$ cat src/rtl/atto_pkg.sv
// Definitions shared by the router input queue, arbiter and crossbar:
// flit field widths, request-bundle bit positions and crossbar mux codes.
package atto_pkg;

    localparam int DEF_DATA_WIDTH = 32;
    localparam int DEF_X_WIDTH    = 3;
    localparam int DEF_Y_WIDTH    = 3;

    localparam int HIT_X = 2;
    localparam int HIT_Y = 1;
    localparam int REQ   = 0;

    localparam logic [1:0] MUX_WEST  = 2'd0;
    localparam logic [1:0] MUX_SOUTH = 2'd1;
    localparam logic [1:0] MUX_EJECT = 2'd2;
    localparam logic [1:0] MUX_NONE  = 2'd3;

    function automatic int flit_width(input int xw, input int yw, input int dw);
        return xw + yw + dw;
    endfunction

endpackage

$ cat src/rtl/fifo_regfile.sv
// Flit storage: one synchronous write port, one asynchronous read port.
// The array has no reset; validity is tracked by the owner's pointers.
module fifo_regfile #(
    parameter int DEPTH = 4,
    parameter int WIDTH = 38
) (
    input  logic                     clk,
    input  logic                     i_we,
    input  logic [$clog2(DEPTH)-1:0] i_waddr,
    input  logic [WIDTH-1:0]         i_wdata,
    input  logic [$clog2(DEPTH)-1:0] i_raddr,
    output logic [WIDTH-1:0]         o_rdata
);

    logic [WIDTH-1:0] r_mem [DEPTH];

    always_ff @(posedge clk) begin
        if (i_we) begin
            r_mem[i_waddr] <= i_wdata;
        end
    end

    assign o_rdata = r_mem[i_raddr];

endmodule

$ cat src/rtl/input_queue.sv
// Router input port: flit FIFO, head-flit route decode into the arbiter
// request bundle, registered credit return and a sticky overflow flag.
module input_queue
    import atto_pkg::*;
#(
    parameter int DATA_WIDTH = DEF_DATA_WIDTH,
    parameter int X_WIDTH    = DEF_X_WIDTH,
    parameter int Y_WIDTH    = DEF_Y_WIDTH,
    parameter int DEPTH      = 4,
    parameter int X_LOCAL    = 0,
    parameter int Y_LOCAL    = 0,
    localparam int FW        = flit_width(X_WIDTH, Y_WIDTH, DATA_WIDTH),
    localparam int AW        = $clog2(DEPTH)
) (
    input  logic          clk,
    input  logic          reset,
    input  logic          in_valid,
    input  logic [FW-1:0] in_flit,
    output logic          credit_out,
    input  logic          grant,
    output logic [2:0]    request_bundle,
    output logic [FW-1:0] head_flit,
    output logic [AW:0]   occupancy,
    output logic          overflow
);

    logic [AW:0]   r_wr_ptr;
    logic [AW:0]   r_rd_ptr;
    logic          r_credit;
    logic          r_overflow;
    logic          w_empty;
    logic          w_full;
    logic          w_pop;
    logic          w_push;
    logic          w_drop;
    logic [FW-1:0] w_rdata;
    logic [FW-1:0] w_head;

    assign w_empty = (r_wr_ptr == r_rd_ptr);
    assign w_full  = (r_wr_ptr[AW] != r_rd_ptr[AW]) &&
                     (r_wr_ptr[AW-1:0] == r_rd_ptr[AW-1:0]);
    assign w_pop   = grant && !w_empty;
    // A pop frees the head slot this edge, so a full queue can still accept.
    assign w_push  = in_valid && (!w_full || w_pop);
    assign w_drop  = in_valid && w_full && !w_pop;

    fifo_regfile #(
        .DEPTH (DEPTH),
        .WIDTH (FW)
    ) u_regfile (
        .clk     (clk),
        .i_we    (w_push),
        .i_waddr (r_wr_ptr[AW-1:0]),
        .i_wdata (in_flit),
        .i_raddr (r_rd_ptr[AW-1:0]),
        .o_rdata (w_rdata)
    );

    always_ff @(posedge clk or negedge reset) begin
        if (!reset) begin
            r_wr_ptr   <= '0;
            r_rd_ptr   <= '0;
            r_credit   <= 1'b0;
            r_overflow <= 1'b0;
        end else begin
            if (w_push) r_wr_ptr <= r_wr_ptr + 1'b1;
            if (w_pop)  r_rd_ptr <= r_rd_ptr + 1'b1;
            r_credit   <= w_pop;
            r_overflow <= r_overflow | w_drop;
        end
    end

    assign w_head = w_empty ? '0 : w_rdata;

    always_comb begin
        request_bundle        = '0;
        request_bundle[REQ]   = !w_empty;
        request_bundle[HIT_X] = !w_empty &&
            (w_head[FW-1 -: X_WIDTH] == X_WIDTH'(X_LOCAL));
        request_bundle[HIT_Y] = !w_empty &&
            (w_head[FW-X_WIDTH-1 -: Y_WIDTH] == Y_WIDTH'(Y_LOCAL));
    end

    assign head_flit  = w_head;
    assign occupancy  = r_wr_ptr - r_rd_ptr;
    assign credit_out = r_credit;
    assign overflow   = r_overflow;

endmodule

$ cat config.mk
export PLATFORM = ihp-sg13g2
export DESIGN_NAME = input_queue
export DESIGN_NICKNAME = d
export VERILOG_FILES = /design/src/rtl/atto_pkg.sv /design/src/rtl/fifo_regfile.sv /design/src/rtl/input_queue.sv
export SDC_FILE = /design/constraint.sdc
export NUM_CORES = 1
export LEC_CHECK = 0
export BUFFER_PORTS_ARGS = -buffer_cell sg13g2_buf_2
export CORE_ASPECT_RATIO = 1.1
export CORE_UTILIZATION = 30
export DETAILED_ROUTE_END_ITERATION = 8
export PLACE_DENSITY_LB_ADDON = 0.15
export SLEW_MARGIN = 10
export SYNTH_ARGS = -nofsm -noshare
export SYNTH_HDL_FRONTEND = slang
export SYNTH_SLANG_ARGS = --single-unit
$ cat constraint.sdc
create_clock -name clk -period 1.05 [get_ports clk]
set_input_delay 0.0525 -clock clk [delete_from_list [all_inputs] [get_ports clk]]
set_output_delay 0.0525 -clock clk [all_outputs]
set_load 0.02 [all_outputs]
==> results of run 1 <==
## path summary, 6_finish.rpt
check | from | end | slack [ns] | cells past startpoint
min in group asynchronous | reset | overflow | 0.33 | 2
max | r_rd_ptr[0] | head_flit[21] | -0.36 | 7
max reg2reg | r_wr_ptr[2] | u_regfile.r_mem[2][18] | -0.26 | 10
max in group asynchronous | reset | r_rd_ptr[0] | 0.69 | 2
min reg2reg | u_regfile.r_mem[1][37] | u_regfile.r_mem[1][37] | 0.31 | 1
min | in_flit[9] | u_regfile.r_mem[3][9] | 0.26 | 3
## cell usage after synthesis (2+ instances only)
master / n
nand3_1: 3
buf_1: 10
mux2_1: 152
mux4_1: 38
nand2b_1: 4
buf_4: 4
xnor2_1: 5
buf_2: 8
o21ai_1: 3
buf_16: 4
nor2b_1: 2
xor2_1: 5
nor2_1: 2
a21oi_2: 3
and2_1: 39
buf_8: 7
nand2_1: 4
dfrbpq_1: 160
nor4_1: 2
inv_1: 3
nor3_2: 3
## final cells by class
| type | instances | share of cell area |
|---|---|---|
| Clock buffer | 50 | 0.0752 |
| Inverter | 3 | 0.00144 |
| Multi-Input combinational cell | 268 | 0.253 |
| Sequential cell | 160 | 0.390 |
| Tie cell | 152 | 0.0549 |
| Timing Repair Buffer | 241 | 0.226 |
## sequential cells by signal, summed over array words and instances (netlist names)
register / count
credit_out: 1
overflow: 1
r_rd_ptr: 3
r_wr_ptr: 3
u_regfile.r_mem: 152
## critical path: cells and delay by family, from the launching register on
kind / cells / cell delay (ns)
AND/OR/NAND/NOR: 2 / 0.26
XOR/XNOR: 1 / 0.12
flip-flops: 1 / 0.22
buffers and inverters: 4 / 0.39
## kinds of logic after synthesis
group	count (synthesis)
flip-flops	160
XOR/XNOR	10
AO/OA/AOI/OAI	7
AND/OR/NAND/NOR	61
buffers and inverters	36
other	1
multiplexers	190
## repair_timing
action | CTS | global route
hold buffers | 41 | 0
setup buffers | 24 | 12
gates resized for setup | 89 | 59
gates cloned | 0 | 0
endpoints found under the hold margin | 166 | 0
pin swaps | 13 | 24
setup endpoints to repair | 203 | 203
## layer usage
layer | up-vias | GRT usage
Metal5 | - | 0
Metal4 | 0 | 0.0000708
Metal3 | 11 | 0.0947
Metal2 | 2076 | 0.139
Metal1 | 2545 | -
## power breakdown
part,switching [mW],internal [mW]
combinational,5.62,10.7
clock,2.01,4.53
sequential,1.04,12.5
==> results.sh, run 1 <==
export IMPL_syn_instance_count=465
export IMPL_clock_sinks=160
export IMPL_viasPerCell=5.30
export IMPL_drv_cap=0
export IMPL_synthMuxAreaShare=0.313
export IMPL_hold_ws_ns=0.260
export IMPL_syn_area_um2=13400
export IMPL_initial_core_util=0.304
export IMPL_drc=0
export IMPL_cts_buffers=49
export IMPL_dp_slack_ns=-0.281
export IMPL_grt_usage=0.0574
export IMPL_synth_cell_types=25
export IMPL_drtPass1Iterations=4
export IMPL_die_area_um2=60800
export IMPL_globalplace_congestion=0.506
export IMPL_multi_input_area_um2=5080
export IMPL_place_inst=756
export IMPL_synth_compound_area_share=0.00595
export IMPL_synth_flop_cell="dfrbpq_1"
export IMPL_antenna_left=0
export IMPL_drt_total_wl_um=25800
export IMPL_yosys_area_share_xor_xnor=0.0108
export IMPL_register_area_um2=7840
export IMPL_worst_pin_slew_ns=0.190
export IMPL_diodes=0
export IMPL_critPathRequiredTime_ns=1.00
export IMPL_layout_common_cells="dfrbpq_1 (157), mux2_1 (152), tiehi (152)"
export IMPL_synth_seq_cells=160
export IMPL_cpMostUsedCell="buf_8"
export IMPL_grt_pass1_wl_um=39700
export IMPL_min_path_type="in2reg"
export IMPL_cp_start_kind="register"
export IMPL_final_core_util=0.456
export IMPL_ioPinCount=88
export IMPL_finalPower_mw=36.4
export IMPL_fin_crit_sh=1.34
export IMPL_yosysSeqAreaShare=0.584
export IMPL_cts_root_buf="buf_8"
export IMPL_dpl_hpwl_um=18800
export IMPL_worstPathCellList="xor2_1, nand3b_1, buf_2, buf_16, buf_8, and2_2, buf_8"
export IMPL_outcome="finished with violations"
export IMPL_crit_path_end_kind="output port"
export IMPL_fin_skew_ns=0.0140
export IMPL_tap_cells=0
export IMPL_crit_fanout=8
export IMPL_syn_to_final_growth_pct=49.9
export IMPL_finalCriticalPeriod_ns=1.41
export IMPL_wl_per_cell_um=29.5
export IMPL_maxUsedRoutingLayer="Metal4"
export IMPL_slowest_stage="dfrbpq_2"
export IMPL_postSynthAreaPerCell_um2=28.9
export IMPL_ys_top_cells_by_area="dfrbpq_1 (58%), mux2_1 (21%), mux4_1 (11%), and2_1 (2.6%), buf_16 (1.4%)"
export IMPL_synth_top_area_frac=0.584
export IMPL_clkTransAtPathRegs_ns=0.03
export IMPL_report_final_slew_viol_count=0
export IMPL_via_count=4632
export IMPL_synth_area_leader_cell="dfrbpq_1"
export IMPL_cts_buffer_depth=3
export IMPL_slew_headroom=0.924
export IMPL_metal3_length_um=11400
export IMPL_fanout_violations=1
export IMPL_finalNonFillerCells=874
export IMPL_arrival_ns=1.36
export IMPL_placed_area_um2=16100
export IMPL_setup_viol=199
export IMPL_fin_nets=917
export IMPL_ir_drop_v=0.0248
export IMPL_grt_start_max_net_pins=17
export IMPL_yosys_area_share_simple=0.0427
export IMPL_fp_row_count=58
export IMPL_antenna_found_initial=0
export IMPL_max_stage_delay_ns=0.22
export IMPL_violations="max-fanout violations, negative setup slack"
export IMPL_fmax_mhz=710
export IMPL_wl_metal4_um=81
export IMPL_wl_metal2_um=14300
export IMPL_final_common_cell="dfrbpq_1"
export IMPL_core_area_um2=44100
export IMPL_n_fill_cell=2480
export IMPL_grt_overflow_total=0
export IMPL_rsz0062_at_grt="yes"
export IMPL_tritoncts="done"
export IMPL_clk_insertion_delay_late_ns=0.38
export IMPL_initialDrtViolationCount=155
export IMPL_static_leakage_power_nw=1710
export IMPL_numPortBuffers=87
export IMPL_stdcell_area_um2=20100
export IMPL_yosys_warnings=1
export IMPL_die_height_um=257
export IMPL_power_density_nw_per_um2=1810
export IMPL_hold_viol_final=0
export IMPL_tns_ns=-39.03
export IMPL_grt_pass1_vias=5466
export IMPL_path_class="reg2out"
export IMPL_layout_drive_gt1_share=0.296
export IMPL_htree_levels=5
export IMPL_die_w_um=237
export IMPL_finalWorstSetupSlack_ns=-0.359
export IMPL_synth_comb_area_leader="multiplexers"
Note: power is estimated with default switching activity, not from simulation.
==> run 2: changes to the inputs <==
- BUFFER_PORTS_ARGS: -buffer_cell sg13g2_buf_2 -> -buffer_cell sg13g2_buf_1
- CTS_BUF_LIST: not set -> sg13g2_buf_8 sg13g2_buf_16
==> run 2 against run 1 <==
Against the previous run: the run still ends with max-fanout violations, negative setup slack unresolved; register-to-register slack better by 0.08 ns; clock-buffer cell count down 1; via count down 2.5%; first-iteration DRC count down 17%; clock skew down 0.0092 ns; flip-flop and latch count unchanged; sequential share of layout area up 1.4 points; critical endpoint is now request_bundle[1]; largest cell class unchanged.
==> results.sh, run 2 (synthesis gave the netlist of run 1 again) <==
export IMPL_fp_row_count=58
export IMPL_fin_skew_ns=0.00478
export IMPL_die_w_um=237
export IMPL_outcome="finished with violations"
export IMPL_antenna_left=0
export IMPL_cts_root_buf="buf_8"
export IMPL_r2r_start="r_rd_ptr[0]"
export IMPL_report_final_slew_viol_count=0
export IMPL_finalPower_mw=35.4
export IMPL_n_fill_cell=2504
export IMPL_worstPathCellList="xor2_1, nand3b_1, buf_2, buf_8, inv_4, nor4_2, buf_2"
export IMPL_finalCriticalPeriod_ns=1.37
export IMPL_cts_buffer_depth=3
export IMPL_ir_drop_v=0.0261
export IMPL_wl_per_cell_um=28.9
export IMPL_globalplace_congestion=0.498
export IMPL_cts_buffers=49
export IMPL_grt_usage=0.0558
export IMPL_clock_sinks=160
export IMPL_ioPinCount=88
export IMPL_numPortBuffers=87
export IMPL_largest_register="u_regfile.r_mem"
export IMPL_cpMostUsedCell="buf_2"
export IMPL_dp_slack_ns=-0.110
export IMPL_syn_to_final_growth_pct=44.9
export IMPL_tritoncts="done"
export IMPL_max_stage_delay_ns=0.22
export IMPL_fin_nets=906
export IMPL_grt_overflow_total=0
export IMPL_path_class="reg2out"
export IMPL_wl_metal2_um=13800
export IMPL_fanout_violations=1
export IMPL_rsz0062_at_grt="yes"
export IMPL_grt_pass1_wl_um=38400
export IMPL_critPathRequiredTime_ns=1.00
export IMPL_hold_viol_final=0
export IMPL_setup_viol=201
export IMPL_crit_fanout=6
export IMPL_cp_start_kind="register"
export IMPL_slew_headroom=0.890
export IMPL_violations="max-fanout violations, negative setup slack"
export IMPL_clk_insertion_delay_late_ns=0.37
export IMPL_fmax_mhz=729
export IMPL_dpl_hpwl_um=18300
export IMPL_drt_total_wl_um=25000
export IMPL_initial_core_util=0.304
export IMPL_fin_crit_sh=1.31
export IMPL_arrival_ns=1.32
export IMPL_drv_cap=0
export IMPL_power_density_nw_per_um2=1820
export IMPL_metal3_length_um=11100
export IMPL_finalWorstSetupSlack_ns=-0.321
export IMPL_initialDrtViolationCount=129
export IMPL_clkTransAtPathRegs_ns=0.03
export IMPL_worst_pin_slew_ns=0.275
export IMPL_slowest_stage="dfrbpq_2"
export IMPL_viasPerCell=5.23
export IMPL_drtPass1Iterations=4
export IMPL_static_leakage_power_nw=1730
export IMPL_tap_cells=0
export IMPL_die_height_um=257
export IMPL_grt_pass1_vias=5373
export IMPL_layout_common_cells="dfrbpq_1 (155), mux2_1 (152), tiehi (152)"
export IMPL_critPathLaunch="r_rd_ptr[0]"
export IMPL_largest_reg_flops=152
export IMPL_min_path_type="in2async"
export IMPL_die_area_um2=60800
export IMPL_maxUsedRoutingLayer="Metal4"
export IMPL_htree_levels=5
export IMPL_grt_start_max_net_pins=17
export IMPL_antenna_found_initial=0
export IMPL_final_common_cell="dfrbpq_1"
export IMPL_drc=0
export IMPL_diodes=0
export IMPL_layout_drive_gt1_share=0.225
export IMPL_top_regs="u_regfile.r_mem: 152 flops, r_rd_ptr: 3 flops, r_wr_ptr: 3 flops"
export IMPL_wl_metal4_um=88
export IMPL_via_count=4515
export IMPL_core_area_um2=44100
export IMPL_crit_path_end_kind="output port"
==> run 2: per-layer routing <==
layer	vias to the layer above	GRT usage
Metal1	2513	-
Metal5	-	0
Metal3	14	0.0933
Metal4	0	0
Metal2	1988	0.134
==> run 2: critical path: cells and delay by family (launching register included) <==
kind	cells	cell delay [ns]
buffers and inverters	4	0.34
and+or+nand+nor	2	0.25
DFF	1	0.22
xor gates and xnor gates	1	0.14
==> run 2: final timing paths <==
kind,depth (start not counted),slack [ns],end
min in group clk,3,0.29,u_regfile.r_mem[3][14]
worst min-delay path,1,0.09,r_wr_ptr[0]
worst max register to register,9,-0.18,r_rd_ptr[2]
worst min register to register,1,0.31,overflow
worst max-delay path,7,-0.32,request_bundle[1]
max in group asynchronous,1,0.94,r_rd_ptr[1]
==> run 2: area by class of cell <==
cell class / instances / area, um2 / share of cell area
Sequential cell: 160 / 7850 / 0.404
Tie cell: 152 / 1100 / 0.0567
Timing Repair Buffer: 230 / 3900 / 0.200
Clock inverter: 1 / 5.44 / 0.000280
Multi-Input combinational cell: 268 / 5060 / 0.260
Clock buffer: 49 / 1500 / 0.0774
Inverter: 3 / 21.8 / 0.00112
==> run 2: repair_timing <==
action                     4_1_cts  5_1_grt
hold endpoints to repair       158        0
setup buffers                   19       13
setup endpoints to repair      193      202
hold buffers                    40        0
pin swaps                       14        7
gates resized for setup         90       39
==> run 2: through the flow <==
step	setup TNS, ns	util	cell area [um2]	hold WS, ns	instances
2_1_floorplan	-8.41	-	14700	0.150	616
3_3_place_gp	-9.75	0.363	16000	0.284	742
4_1_cts	-25.51	0.429	18900	0.0731	850
5_1_grt	-40.95	0.441	19400	0.0786	863
6_report	-23.66	0.441	19400	0.0882	863
3_5_place_dp	-12.71	0.363	16000	0.290	742
==> run 2: where the power goes <==
part / internal (mW) / total, mW / switching, mW
Clock: 4.52 / 6.53 / 2.01
Combinational: 9.93 / 15.4 / 5.44
Sequential: 12.5 / 13.5 / 1.02
